File: src/rtl/pipeline_ctrl_pkg.sv
// pipeline_ctrl_pkg: shared types and constants for the pipeline controller.
// Holds the FSM state enum, default mult/div timeout and the NOP encoding.
package pipeline_ctrl_pkg;

    typedef enum logic {
        RUN     = 1'b0,
        MD_WAIT = 1'b1
    } state_t;

    localparam int MD_TIMEOUT_DEF = 40;

    // addi x0, x0, 0 -- loaded by the latch muxes when a flush is requested
    localparam logic [31:0] NOP = 32'h0000_0013;

endpackage

File: src/rtl/pipeline_ctrl_hazard_detect.sv
// hazard_detect: combinational load-use compare between F/D sources and D/X dest.
// Ports: fd_rs/fd_rt/fd_uses_* (F/D reads), dx_rd/dx_is_load (D/X), stall (out).
module hazard_detect
    import pipeline_ctrl_pkg::*;
(
    input  logic [4:0] fd_rs,
    input  logic [4:0] fd_rt,
    input  logic       fd_uses_rs,
    input  logic       fd_uses_rt,
    input  logic [4:0] dx_rd,
    input  logic       dx_is_load,
    output logic       stall
);

    logic rs_hit;
    logic rt_hit;

    assign rs_hit = fd_uses_rs && (fd_rs == dx_rd);
    assign rt_hit = fd_uses_rt && (fd_rt == dx_rd);

    // r0 is hardwired to zero, so a load into it never creates a dependency
    assign stall = dx_is_load && (dx_rd != 5'd0) && (rs_hit || rt_hit);

endmodule

File: src/rtl/pipeline_ctrl.sv
// pipeline_ctrl: hazard/sequencing controller for the five-stage pipeline.
// Inputs: F/D sources, D/X dest/kind, branch, md_ready. Outputs: latch enables,
// flush/bubble, mult/div handshake (start/busy/timeout/error), stall_count.
module pipeline_ctrl
    import pipeline_ctrl_pkg::*;
#(
    parameter int MD_TIMEOUT = MD_TIMEOUT_DEF,
    parameter int CNT_W      = 6
) (
    input  logic        clock,
    input  logic        reset,
    input  logic [4:0]  fd_rs,
    input  logic [4:0]  fd_rt,
    input  logic        fd_uses_rs,
    input  logic        fd_uses_rt,
    input  logic [4:0]  dx_rd,
    input  logic        dx_is_load,
    input  logic        dx_is_multdiv,
    input  logic        x_branch_taken,
    input  logic        md_ready,
    output logic        pc_wren,
    output logic        fd_wren,
    output logic        dx_wren,
    output logic        xm_wren,
    output logic        mw_wren,
    output logic        fd_flush,
    output logic        dx_flush,
    output logic        xm_bubble,
    output logic        md_start,
    output logic        md_busy,
    output logic        md_timeout,
    output logic        md_error,
    output logic [31:0] stall_count
);

    state_t           state;
    logic [CNT_W-1:0] md_cnt;
    logic             load_use;
    logic             go_wait;
    logic             go_run;
    logic             md_last;

    hazard_detect u_hazard (
        .fd_rs      (fd_rs),
        .fd_rt      (fd_rt),
        .fd_uses_rs (fd_uses_rs),
        .fd_uses_rt (fd_uses_rt),
        .dx_rd      (dx_rd),
        .dx_is_load (dx_is_load),
        .stall      (load_use)
    );

    assign md_last = (md_cnt == CNT_W'(MD_TIMEOUT - 1));

    always_comb begin
        pc_wren    = 1'b1;
        fd_wren    = 1'b1;
        dx_wren    = 1'b1;
        xm_wren    = 1'b1;
        mw_wren    = 1'b1;
        fd_flush   = 1'b0;
        dx_flush   = 1'b0;
        xm_bubble  = 1'b0;
        md_start   = 1'b0;
        md_busy    = 1'b0;
        md_timeout = 1'b0;
        go_wait    = 1'b0;
        go_run     = 1'b0;
        if (!reset) begin
            unique case (state)
                RUN: begin
                    if (dx_is_multdiv) begin
                        md_start  = 1'b1;
                        pc_wren   = 1'b0;
                        fd_wren   = 1'b0;
                        dx_wren   = 1'b0;
                        xm_bubble = 1'b1;
                        go_wait   = 1'b1;
                    end else if (x_branch_taken) begin
                        fd_flush = 1'b1;
                        dx_flush = 1'b1;
                    end else if (load_use) begin
                        pc_wren  = 1'b0;
                        fd_wren  = 1'b0;
                        dx_flush = 1'b1;
                    end
                end
                MD_WAIT: begin
                    md_busy = 1'b1;
                    if (md_ready) begin
                        go_run = 1'b1;
                    end else if (md_last) begin
                        md_timeout = 1'b1;
                        go_run     = 1'b1;
                    end else begin
                        pc_wren   = 1'b0;
                        fd_wren   = 1'b0;
                        dx_wren   = 1'b0;
                        xm_bubble = 1'b1;
                    end
                end
            endcase
        end
    end

    always_ff @(posedge clock) begin
        if (reset) begin
            state       <= RUN;
            md_cnt      <= '0;
            md_error    <= 1'b0;
            stall_count <= '0;
        end else begin
            if (go_wait) begin
                state  <= MD_WAIT;
                md_cnt <= '0;
            end else if (go_run) begin
                state <= RUN;
            end else if (state == MD_WAIT) begin
                md_cnt <= md_cnt + 1'b1;
            end
            if (md_timeout) begin
                md_error <= 1'b1;
            end
            if (!pc_wren && (stall_count != '1)) begin
                stall_count <= stall_count + 32'd1;
            end
        end
    end

endmodule

File: config.mk
export PLATFORM = asap7
export DESIGN_NAME = pipeline_ctrl
export DESIGN_NICKNAME = d
export VERILOG_FILES = /design/src/rtl/pipeline_ctrl_pkg.sv /design/src/rtl/pipeline_ctrl_hazard_detect.sv /design/src/rtl/pipeline_ctrl.sv
export SDC_FILE = /design/constraint.sdc
export NUM_CORES = 1
export LEC_CHECK = 0
export BUFFER_PORTS_ARGS = -buffer_cell BUFx2_ASAP7_75t_R
export CAP_MARGIN = 25
export CORE_UTILIZATION = 56
export CORNER = BC
export CTS_BUF_LIST = BUFx4_ASAP7_75t_R BUFx8_ASAP7_75t_R
export DETAILED_ROUTE_END_ITERATION = 8
export GPL_TIMING_DRIVEN = 0
export PLACE_DENSITY_LB_ADDON = 0.08
export SLEW_MARGIN = 20
export SYNTH_ARGS = -nofsm -noshare
export SYNTH_HDL_FRONTEND = slang
export SYNTH_SLANG_ARGS = --single-unit
File: constraint.sdc
# times in ps, capacitances in fF
create_clock -name clock -period 358 [get_ports clock]
set_input_delay 71.6 -clock clock [delete_from_list [all_inputs] [get_ports clock]]
set_output_delay 71.6 -clock clock [all_outputs]
set_load 1 [all_outputs]
== Yosys cells after proc, flatten, opt, wreduce, memory -nomap -nowiden ==
Index checks and enable logic that the tools add are counted.

* Equal/unequal tests: 4
* Bitwise gates (word level): 2
* Add/subtract/negate cells: 2
* Muxes and demuxes: 35
* Reduce and logical (&&, ||, !) cells: 11

{| class="wikitable"
|+ Operator list
! kind !! count
|-
| $add 32x1->32 const B || 1
|-
| $mux 1 || 32
|-
| $ne 32x32->1 const B || 1
|-
| $eq 5x5->1 || 2
|-
| $add 6x1->6 const B || 1
|-
| $eq 6x6->1 const B || 1
|-
| $pmux 1 s2 || 3
|-
| $logic_and 1x1->1 || 5
|-
| $reduce_bool 5->1 || 1
|-
| $not 1->1 || 2
|-
| $reduce_and 2->1 || 1
|-
| $reduce_bool 2->1 || 1
|-
| $reduce_or 2->1 || 1
|-
| $logic_not 1->1 || 1
|-
| $logic_or 1x1->1 || 1
|}

* Register bits after elaboration: 40
* Output and inout port bits: 44
* Bits of input ports: 23

== Depth between registers and ports, before layout ==
Gate-level depths: netlist (run 1).

* Word-level depth: 11
* Mapped depth: 9
* Depth with buffers taken out: 7

== By module ==
From an unflattened synthesis (run 1), not the netlist that was laid out.

* Cell total of the unflattened synthesis: 301
* Area, all modules: 37.631 um2

{| class="wikitable"
|+ By module, submodules not included
! module !! area each (um2) !! cells each !! instances
|-
| pipeline_ctrl || 35.415 || 285 || 1
|-
| hazard_detect || 2.216 || 16 || 1
|}

== Least setup slack after synthesis (run 1) ==
OpenSTA, ideal clock, no wires.

* Kind: input-to-output
* Start: input dx_rd[4]
* End: output pc_wren
* Path buffers: 3
* Slack: 56.0 ps
* Stages on the path: 8
* Arrival: 230.4 ps
* Cell sequence: OR4x1 > OA21x2 > OA211x2 > AO22x1 > INVx2 > BUFx3 > BUFx2 > BUFx2

* Longest elaborated chain between the ends: 9

{| class="wikitable"
|+ RTL lines
! item !! line !! RTL
|-
| start, declared || pipeline_ctrl.sv:16 || <nowiki>input logic [4:0] dx_rd,</nowiki>
|-
| $eq 5x5->1, on equally long branches || pipeline_ctrl_hazard_detect.sv:18, pipeline_ctrl_hazard_detect.sv:19 ||
|-
| $logic_and 1x1->1, on equally long branches || pipeline_ctrl_hazard_detect.sv:18, pipeline_ctrl_hazard_detect.sv:19 ||
|-
| $logic_or 1x1->1 || pipeline_ctrl_hazard_detect.sv:22 || <nowiki>assign stall = dx_is_load && (dx_rd != 5'd0) && (rs_hit || rt_hit);</nowiki>
|-
| $logic_and 1x1->1 (*) || pipeline_ctrl_hazard_detect.sv:22 ||
|-
| $mux 1 (*) (3 in a row) || - ||
|-
| $pmux 1 s2 (*) || - ||
|-
| $mux 1 (*) || - ||
|-
| end, declared || pipeline_ctrl.sv:21 || <nowiki>output logic pc_wren,</nowiki>
|}

Mark *: on every way between the ends. The rest lies on a longest branch, timed or not.

== Final worst setup path (run 1) ==
* Start: register md_cnt[1]
* End: output pc_wren

* Longest elaborated chain between the ends: 5

{| class="wikitable"
|+ RTL lines
! item !! line !! RTL
|-
| start, declared || pipeline_ctrl.sv:37 || <nowiki>logic [CNT_W-1:0] md_cnt;</nowiki>
|-
| start signal, assigned || pipeline_ctrl.sv:119 || <nowiki>md_cnt <= md_cnt + 1'b1;</nowiki>
|-
| $eq 6x6->1 || pipeline_ctrl.sv:53 || <nowiki>assign md_last = (md_cnt == CNT_W'(MD_TIMEOUT - 1));</nowiki>
|-
| $mux 1 || pipeline_ctrl.sv:92 || <nowiki>end else if (md_last) begin</nowiki>
|-
| $mux 1 || pipeline_ctrl.sv:90 || <nowiki>if (md_ready) begin</nowiki>
|-
| $pmux 1 s2 || pipeline_ctrl.sv:70 || <nowiki>unique case (state)</nowiki>
|-
| $mux 1 || pipeline_ctrl.sv:69 || <nowiki>if (!reset) begin</nowiki>
|}

No other way between the ends.

==> results_dict.tcl, run 1 <==
set metrics [dict create \
    synthTopCellsByArea "DFFHQNx1, OR3x1, INVx1, OAI21x1, OR4x1" \
    finalSetupTns_ps 0 \
    ys_types 29 \
    fp.dieW_um 9.841 \
    yosys.area_share.simple_pct 29.30 \
    io_buffer_count 63 \
    fin_nets 381 \
    fmax_mhz 2853 \
    maxCapViolations 0 \
    clock_sinks 40 \
    min_path_type "register to register" \
    pre_cts_ws_ps 14.02 \
    syn_area_sq_um 34.44 \
    gp_congestion 0.5424 \
    ctsHoldBuffers 0 \
    wl_m3_um 333 \
    synth_comb_area_leader "simple AND/OR/NAND/NOR gates" \
    cp-end-kind "primary output" \
    grtUsageTotal_pct 8.981 \
    ys_ff_latch 40 \
    drc_errors 0 \
    yosysTopAreaCellShare_pct 33.87 \
    crit_type "register to primary output" \
    ant_nets 0 \
    leakagePower_nw 26.51 \
    rsz0062_at_grt "no" \
    grt_max_degree 15 \
    cts.htree.levels 2 \
    pwr_density_cell_mw_per_mm2 7718 \
    wl_m2_um 248 \
    required_ps 286 \
    worst_slew_pin_slew_ps 48.12 \
    cts_tree "done" \
    async_reset_ff_share_pct 0 \
    finalHoldViolations 0 \
    dp_hpwl_um 544.4 \
    crit_family "buffers and inverters" \
    yosysMostFrequentCell "INVx1" \
    synth_common_cells "INVx1, DFFHQNx1, OR3x1" \
    grt_pass1_vias 2658 \
    netlist_instances 285 \
    drive_gt1_share_pct 43.18 \
    num_rows 28 \
    yosys.area_share.adder_pct 0 \
    crit_buf_inv 5 \
    outcome "complete, no violations" \
    area_growth_pct 21.00 \
    wl_m4_um 84 \
    synth_xor_area_share_pct 6.054 \
    ys_warn_count 1 \
    die_y_um 9.841 \
    avgSynthCellArea_sq_um 0.1208 \
    synth-compound-area-share_pct 21.00 \
    wirelength_um 700 \
    dr.pass1.iters 2 \
    path_max_fanout 11 \
    avgRoutedWirePerCell_um 1.687 \
    drt-initial-drc-count 32 \
    fin_skew_ps 3.192 \
    grt_pass1_wl_um 1143 \
    ys_seq_area_share_pct 33.87 \
    dieArea_sq_um 96.85 \
    fp.coreArea_sq_um 58.79 \
    cp_common_cell "BUFx2" \
    antenna_cells 0 \
    overflow 0 \
    path_cells "OR2x2 -> OA31x2 -> OA211x2 -> AO22x1 -> INVx2 -> BUFx3 -> BUFx2 -> BUFx2 -> BUFx2" \
    cp-start-kind "register" \
    viasPerCell 6.639 \
    setup_viol 0 \
    clk_pin_slew_worst_paths_ps 21 \
    cts_max_path_buffers 2 \
    relSlewSlack_pct 84.96 \
    setup_slack_ps 7.540 \
    fin_crit_ps 350.5 \
    timing.final.crit_share_pct 97.89 \
    cts_root_buf "BUFx4" \
    synth_ff_type "DFFHQNx1" \
    numCtsBuffers 5 \
    clk_latency_ps 44 \
    arrival_ps 279 \
    ios 67 \
    critical-path-slowest-cell "DFFHQNx1" \
    start_util_pct 58.58 \
    maxSlewViolCount 0 \
    ir_drop_mv 1.916 \
    critPathMaxStageDelay_ps 46 \
    synth_top_cell_by_area "DFFHQNx1" \
    vias 2755 \
]
what timing repair did:
item,4_1_cts,5_1_grt
resized for setup,0,0
setup endpoints to repair,0,1
endpoints found under the hold margin,0,0
setup buffers,0,2
cells in the final DEF (no fill, tap or decap):
| master | netlist | final |
|---|---|---|
| NAND2x1 | 6 | 6 |
| OA211x2 | 11 | 11 |
| INVx5 | 0 | 2 |
| TIEHIx1 | 1 | 2 |
| AO21x1 | 9 | 9 |
| OAI21x1 | 16 | 16 |
| OA21x2 | 14 | 14 |
| AND4x1 | 5 | 5 |
| AND3x2 | 1 | 1 |
| AND2x2 | 13 | 13 |
| XNOR2x2 | 10 | 10 |
| XOR2x2 | 3 | 3 |
| AO22x1 | 3 | 3 |
| AOI21x1 | 2 | 2 |
| OR2x2 | 10 | 10 |
| NOR3x1 | 3 | 3 |
| OR4x1 | 17 | 17 |
| OA31x2 | 1 | 1 |
| OR3x1 | 23 | 23 |
| OR5x1 | 5 | 5 |
| BUFx3 | 5 | 7 |
| DFFHQNx1 | 40 | 40 |
| OAI22x1 | 1 | 1 |
| AND5x1 | 1 | 1 |
| AOI211x1 | 5 | 5 |
| INVx3 | 0 | 1 |
| BUFx2 | 13 | 76 |
| BUFx4 | 0 | 5 |
| NOR2x1 | 12 | 12 |
| INVx2 | 1 | 1 |
| AND3x1 | 11 | 11 |
| INVx1 | 43 | 43 |
final cells by class:
cell class / instances / area [sq um]
Sequential cell: 40 / 11.66
Fill cell: 340 / 17.12
Tie cell: 2 / 0.08748
Clock inverter: 3 / 0.2770
Tap cell: 56 / 1.633
Multi-Input combinational cell: 182 / 19.41
Clock buffer: 5 / 0.5103
Timing Repair Buffer: 65 / 4.768
Buffer: 18 / 1.385
Inverter: 44 / 1.939
sequential cells by signal, indices dropped and copies added (netlist names):
signal / count
stall_count: 32
state: 1
md_error: 1
md_cnt: 6
power breakdown:
part | leakage [nW] | total, W | internal, W | switching, W
combinational | 19.3 | 0.0000461 | 0.0000233 | 0.0000228
clock | 0.593 | 0.000106 | 0.0000398 | 0.0000660
sequential | 6.59 | 0.000170 | 0.000169 | 0.00000104
metal layers:
layer | global-route usage [%] | part of all wire (%) | vias up
M1 | - | - | 1118
M2 | 18.50 | 35 | 1399
M3 | 17.97 | 48 | 199
M4 | 3.787 | 12 | 39
M5 | 3.556 | 4.9 | 0
M6 | 0 | 0 | 0
M7 | 0 | 0 | -
worst reg2reg max path: stages, from the launching register on:
cell      delay (ps)
DFFHQNx1          51
OR4x1             38
OR4x1             35
BUFx3             23
OR2x2             25
OR5x1             37
OAI22x1           13
OA21x2            18
per-stage QoR:
stage	util, %	instance area, sq um	total power [W]	hold slack (ps)	std cells
4_1_cts	70.59	41.49	0.0003211	39.63	413
6_report	70.88	41.67	0.0003216	39.98	415
3_3_place_gp	69.25	40.71	0.0002217	38.71	405
2_1_floorplan	-	34.48	0.0002089	37.33	286
5_1_grt	70.88	41.67	0.0003288	40.88	415
3_5_place_dp	69.25	40.71	0.0002220	39.51	405
final timing paths:
kind | start | endpoint | slack [ps] | cells after the start
hold reg to reg | stall_count[29] | stall_count[29] | 40 | 1
setup reg to reg | stall_count[1] | stall_count[27] | 112 | 7
hold / removal | stall_count[29] | stall_count[29] | 40 | 1
setup / recovery | md_cnt[1] | pc_wren | 8 | 9
logic make-up (layout without fill, tap and decap cells):
family	after synthesis	after routing
flip-flops	40	40
AND/OR/NAND/NOR	107	107
buffers and inverters	62	135
XOR/XNOR	13	13
other	1	2
AO/OA/AOI/OAI	62	62
No activity file was read; power rests on OpenSTA's default activity.
==> run 2, diff against run 1 <==
GPL_TIMING_DRIVEN = unset   (was 0)
PLACE_DENSITY = 0.94   (was unset)
PLACE_DENSITY_LB_ADDON = unset   (was 0.08)
==> results_dict.tcl, run 2 (synthesized netlist as in run 1, its figures left out) <==
set metrics [dict create \
    drc_errors 0 \
    place_area_sq_um 39.80 \
    worst_slew_pin_slew_ps 67.31 \
    avgRoutedWirePerCell_um 1.623 \
    cp-start-kind "register" \
    num_rows 28 \
    reg2reg_depth 8 \
    finalSetupTns_ps 0 \
    path_max_fanout 11 \
    fmax_mhz 3249 \
    die_y_um 9.841 \
    hp-start "stall_count[31]" \
    fin_nets 366 \
    clk_pin_slew_worst_paths_ps 18 \
    r2r_slack_ps 80 \
    ctsHoldBuffers 0 \
    arrival_ps 236 \
    reg.largest.list "stall_count: 32 flops, md_cnt: 6 flops" \
    cts_resized 0 \
    leakagePower_nw 25.37 \
    drive_gt1_share_pct 40.70 \
    cp-end-kind "primary output" \
    cts_tree "done" \
    hold_depth 1 \
    io_buffer_count 64 \
    numCtsBuffers 5 \
    grt_pass1_vias 2613 \
    grt_pass1_wl_um 1104 \
    vias 2666 \
    hold_ws_ps 40.18 \
    fin_skew_ps 2.536 \
    grt_max_degree 43 \
    postCtsSetupBuffers 0 \
    maxCapViolations 0 \
    gp_congestion 0.5642 \
    pre_cts_ws_ps 52.35 \
    required_ps 286 \
    cts_max_path_buffers 2 \
    wl_m3_um 322 \
    finalHoldViolations 0 \
    regMostFlops "stall_count" \
    antenna_cells 0 \
    drt-initial-drc-count 58 \
    wl_m4_um 88 \
    nFillCells 298 \
    pwr_density_cell_mw_per_mm2 7984 \
    min_path_type "register to register" \
    timing.final.crit_share_pct 85.97 \
    dp_hpwl_um 502.8 \
    ant_nets 0 \
    wl_m2_um 224 \
    ios 67 \
    outcome "complete, no violations" \
    fin_area_sq_um 40.68 \
    cts_root_buf "BUFx4" \
    cts.htree.levels 2 \
    layout_commonest_cell "BUFx2" \
    relSlewSlack_pct 78.97 \
    area_growth_pct 18.12 \
    fin_crit_ps 307.8 \
    hold_end "stall_count[31]" \
    clock_sinks 40 \
    layout_common_cells "BUFx2, INVx1, DFFHQNx1, OR3x1, OR4x1" \
    fp.dieW_um 9.841 \
    overflow 0 \
    timing.rr.start "md_cnt[1]" \
    largest_register_ffs 32 \
    clk_latency_ps 42 \
    ir_drop_mv 2.046 \
    start_util_pct 58.58 \
    timing.rr.end "stall_count[13]" \
    setup_viol 0 \
    dr.pass1.iters 4 \
    maxSlewViolCount 0 \
    setup_slack_ps 50.24 \
    dieArea_sq_um 96.85 \
    grtUsageTotal_pct 8.388 \
    viasPerCell 6.665 \
    crit_type "register to primary output" \
    fp.coreArea_sq_um 58.79 \
    fin_util_pct 69.20 \
    rsz0062_at_grt "no" \
    wirelength_um 649 \
]
run 2: changes by cell type in the layout (fill, tap and decap cells not counted), sizes merged:
cell,delta
BUF,-13
INV,-2
run 2: worst max-delay path by stage:
stage / to / cells past startpoint / slack [ps] / start
finish: fd_wren / 6 / 50 / md_cnt[1]
global route: fd_wren / 6 / 44 / md_cnt[1]
CTS: fd_wren / 6 / 51 / md_cnt[1]
detailed placement: stall_count[12] / 9 / 52 / dx_rd[4]
global placement: stall_count[12] / 9 / 55 / dx_rd[4]
floorplan: pc_wren / 8 / 56 / dx_rd[4]
run 2: area by class of cell:
cell class                 count  area [sq um]  share of cell area, %
multi-input combinational    182         19.41                  47.71
sequential                    40         11.66                  28.67
timing repair buffer          68         5.074                  12.47
inverter                      44         1.939                  4.767
tap                           56         1.633                  4.014
clock buffer                   7        0.7873                  1.935
clock inverter                 1       0.08748                 0.2151
tie                            2       0.08748                 0.2151
run 2: power breakdown:
group          leakage [nW]  total (W)  switching [W]  internal [W]
Combinational          18.1  0.0000418      0.0000207     0.0000211
Clock                 0.674   0.000112      0.0000577     0.0000544
Sequential             6.59   0.000171     0.00000188      0.000169
Total                  25.4   0.000325      0.0000803      0.000244
run 2: metal layers:
metal / vias to the layer above / track usage, % / share of wire (%)
M6: 0 / 0 / 0
M3: 184 / 17.30 / 50
M5: 0 / 1.648 / 2.2
M7: - / 0 / 0
M1: 1088 / - / -
M4: 30 / 4.619 / 14
M2: 1364 / 17.15 / 35
run 2: through the flow:
step / cells / power, W
after floorplan: 286 / 0.0002089
after global placement: 392 / 0.0002185
after detailed placement: 392 / 0.0002191
after CTS: 400 / 0.0003255
after global routing: 400 / 0.0003313
final: 400 / 0.0003248
run 2: critical path, stage by stage (launching register included):
cell and delay [ps]:
DFFHQNx1 46, OR2x2 24, OA31x2 26, AO21x1 19, AO22x1 42, INVx2 14, BUFx2 18
==> run 3, diff against run 2 <==
BUFFER_PORTS_ARGS = unset   (was -buffer_cell BUFx2_ASAP7_75t_R)
CORE_UTILIZATION = 60   (was 56)
DONT_BUFFER_PORTS = 1   (was unset)
PLACE_DENSITY = 0.78   (was 0.94)
==> results_dict.tcl, run 3 (synthesized netlist as in run 1, its figures left out) <==
set metrics [dict create \
    maxSlewViolCount 0 \
    finalSetupTns_ps 0 \
    layout_common_cells "INVx1, DFFHQNx1, OR3x1, OR4x1, OAI21x1" \
    viasPerCell 7.261 \
    cp-startpoint "md_cnt[1]" \
    cts.htree.levels 2 \
    dp.cells 325 \
    grt_pass1_wl_um 1010 \
    cts_tree "done" \
    cp-start-kind "register" \
    crit_type "register to primary output" \
    internal_power_w 0.0002214 \
    worst_slew_pin_slew_ps 124.8 \
    reg.largest.list "stall_count: 32 flops, md_cnt: 6 flops" \
    dp_hpwl_um 475 \
    fin_nets 301 \
    start_util_pct 62.94 \
    reg2reg_depth 6 \
    path_max_fanout 24 \
    io_buffer_count 0 \
    dieArea_sq_um 91.70 \
    drive_gt1_share_pct 26.88 \
    fin_crit_ps 324.1 \
    drt-initial-drc-count 60 \
    power_frac_seq_pct 57.1 \
    fin_skew_ps 2.959 \
    timing.rr.end "stall_count[15]" \
    leakagePower_nw 21.30 \
    dr.pass1.iters 3 \
    vias 2418 \
    r2r_slack_ps 68 \
    area_growth_pct 3.556 \
    required_ps 286 \
    finalHoldViolations 0 \
    critPathCapture "fd_wren" \
    pwr_density_cell_mw_per_mm2 8378 \
    num_rows 27 \
    die_y_um 9.576 \
    drc_errors 0 \
    pwr-share-comb_pct 10.0 \
    postCtsSetupBuffers 0 \
    numCtsBuffers 5 \
    arrival_ps 253 \
    ir_drop_mv 1.996 \
    cts_max_path_buffers 2 \
    nFillCells 313 \
    largest_register_ffs 32 \
    wirelength_um 617 \
    ant_nets 0 \
    ctsHoldBuffers 0 \
    outcome "complete, no violations" \
    clock_sinks 40 \
    grtUsageTotal_pct 8.566 \
    clk_latency_ps 43 \
    avgRoutedWirePerCell_um 1.853 \
    switchingPower_w 0.00007737 \
    gp_congestion 0.5650 \
    fp.coreArea_sq_um 54.72 \
    cp-end-kind "primary output" \
    grt_pass1_vias 2352 \
    timing.final.crit_share_pct 90.54 \
    swShare_pct 25.90 \
    clock_power_share_pct 32.9 \
    cts_resized 0 \
    regMostFlops "stall_count" \
    overflow 0 \
    timing.rr.start "stall_count[1]" \
    fin_area_sq_um 35.66 \
    hp-start "reset" \
    relSlewSlack_pct 61.00 \
    grt_max_degree 31 \
    rsz0062_at_grt "no" \
    min_path_type "input pin to register" \
    clk_pin_slew_worst_paths_ps 18 \
    fmax_mhz 3085 \
    ios 67 \
    setup_viol 0 \
    antenna_cells 0 \
    layout_commonest_cell "INVx1" \
    fin_cells 333 \
    fp.dieW_um 9.576 \
    cts_root_buf "BUFx4" \
    place_area_sq_um 34.93 \
    maxCapViolations 0 \
]
-- run 3: critical path: stages (launching register included) --
cell and delay [ps]:
DFFHQNx1 46, OR2x2 24, OA31x2 27, AO21x1 20
AO22x1 42, INVx2 44
-- run 3: how the worst min path moves through the flow --
stage                      end  slack (ps)  depth (start not counted)
6_report       stall_count[31]          24                          1
5_1_grt        stall_count[31]          22                          1
4_1_cts        stall_count[13]          23                          1
3_5_place_dp   stall_count[31]          40                          1
3_3_place_gp   stall_count[31]          39                          1
2_1_floorplan  stall_count[29]          37                          1
-- run 3: layout make-up --
| type | count | area [sq um] | area share [%] |
|---|---|---|---|
| clock inverter | 3 | 0.2187 | 0.6132 |
| multi-input combinational | 182 | 19.41 | 54.42 |
| inverter | 44 | 1.939 | 5.437 |
| clock buffer | 5 | 0.5103 | 1.431 |
| sequential | 40 | 11.66 | 32.71 |
| tap | 54 | 1.575 | 4.415 |
| timing repair buffer | 3 | 0.2624 | 0.7359 |
| tie | 2 | 0.08748 | 0.2453 |
-- run 3: stage by stage --
stage / worst slack (ps) / util, % / hold slack [ps] / total power (W)
2_1_floorplan: 56.02 / - / 37.33 / 0.0002089
3_3_place_gp: 51.88 / 63.84 / 39.03 / 0.0002069
3_5_place_dp: 50.56 / 63.84 / 39.83 / 0.0002072
4_1_cts: 37.18 / 65.17 / 23.12 / 0.0003000
5_1_grt: 28.21 / 65.17 / 21.81 / 0.0003056
6_report: 33.87 / 65.17 / 24.02 / 0.0002988
-- run 3: routing by layer --
layer | global-route usage [%] | up-vias | routed length (um)
M7 | 0 | - | 0
M6 | 0 | 0 | 0
M5 | 2.525 | 0 | 25
M4 | 5.155 | 31 | 93
M3 | 16.88 | 163 | 275
M2 | 17.37 | 1266 | 224
M1 | - | 958 | -
-- run 3: power groups by stage --
stage	Sequential (W)	Clock (W)	Combinational [W]
final	0.000171	0.0000982	0.0000298
after global routing	0.000171	0.000104	0.0000312
after CTS	0.000171	0.0000993	0.0000299
after detailed placement	0.000177	0	0.0000299
after global placement	0.000177	0	0.0000296
after floorplan	0.000176	0	0.0000325
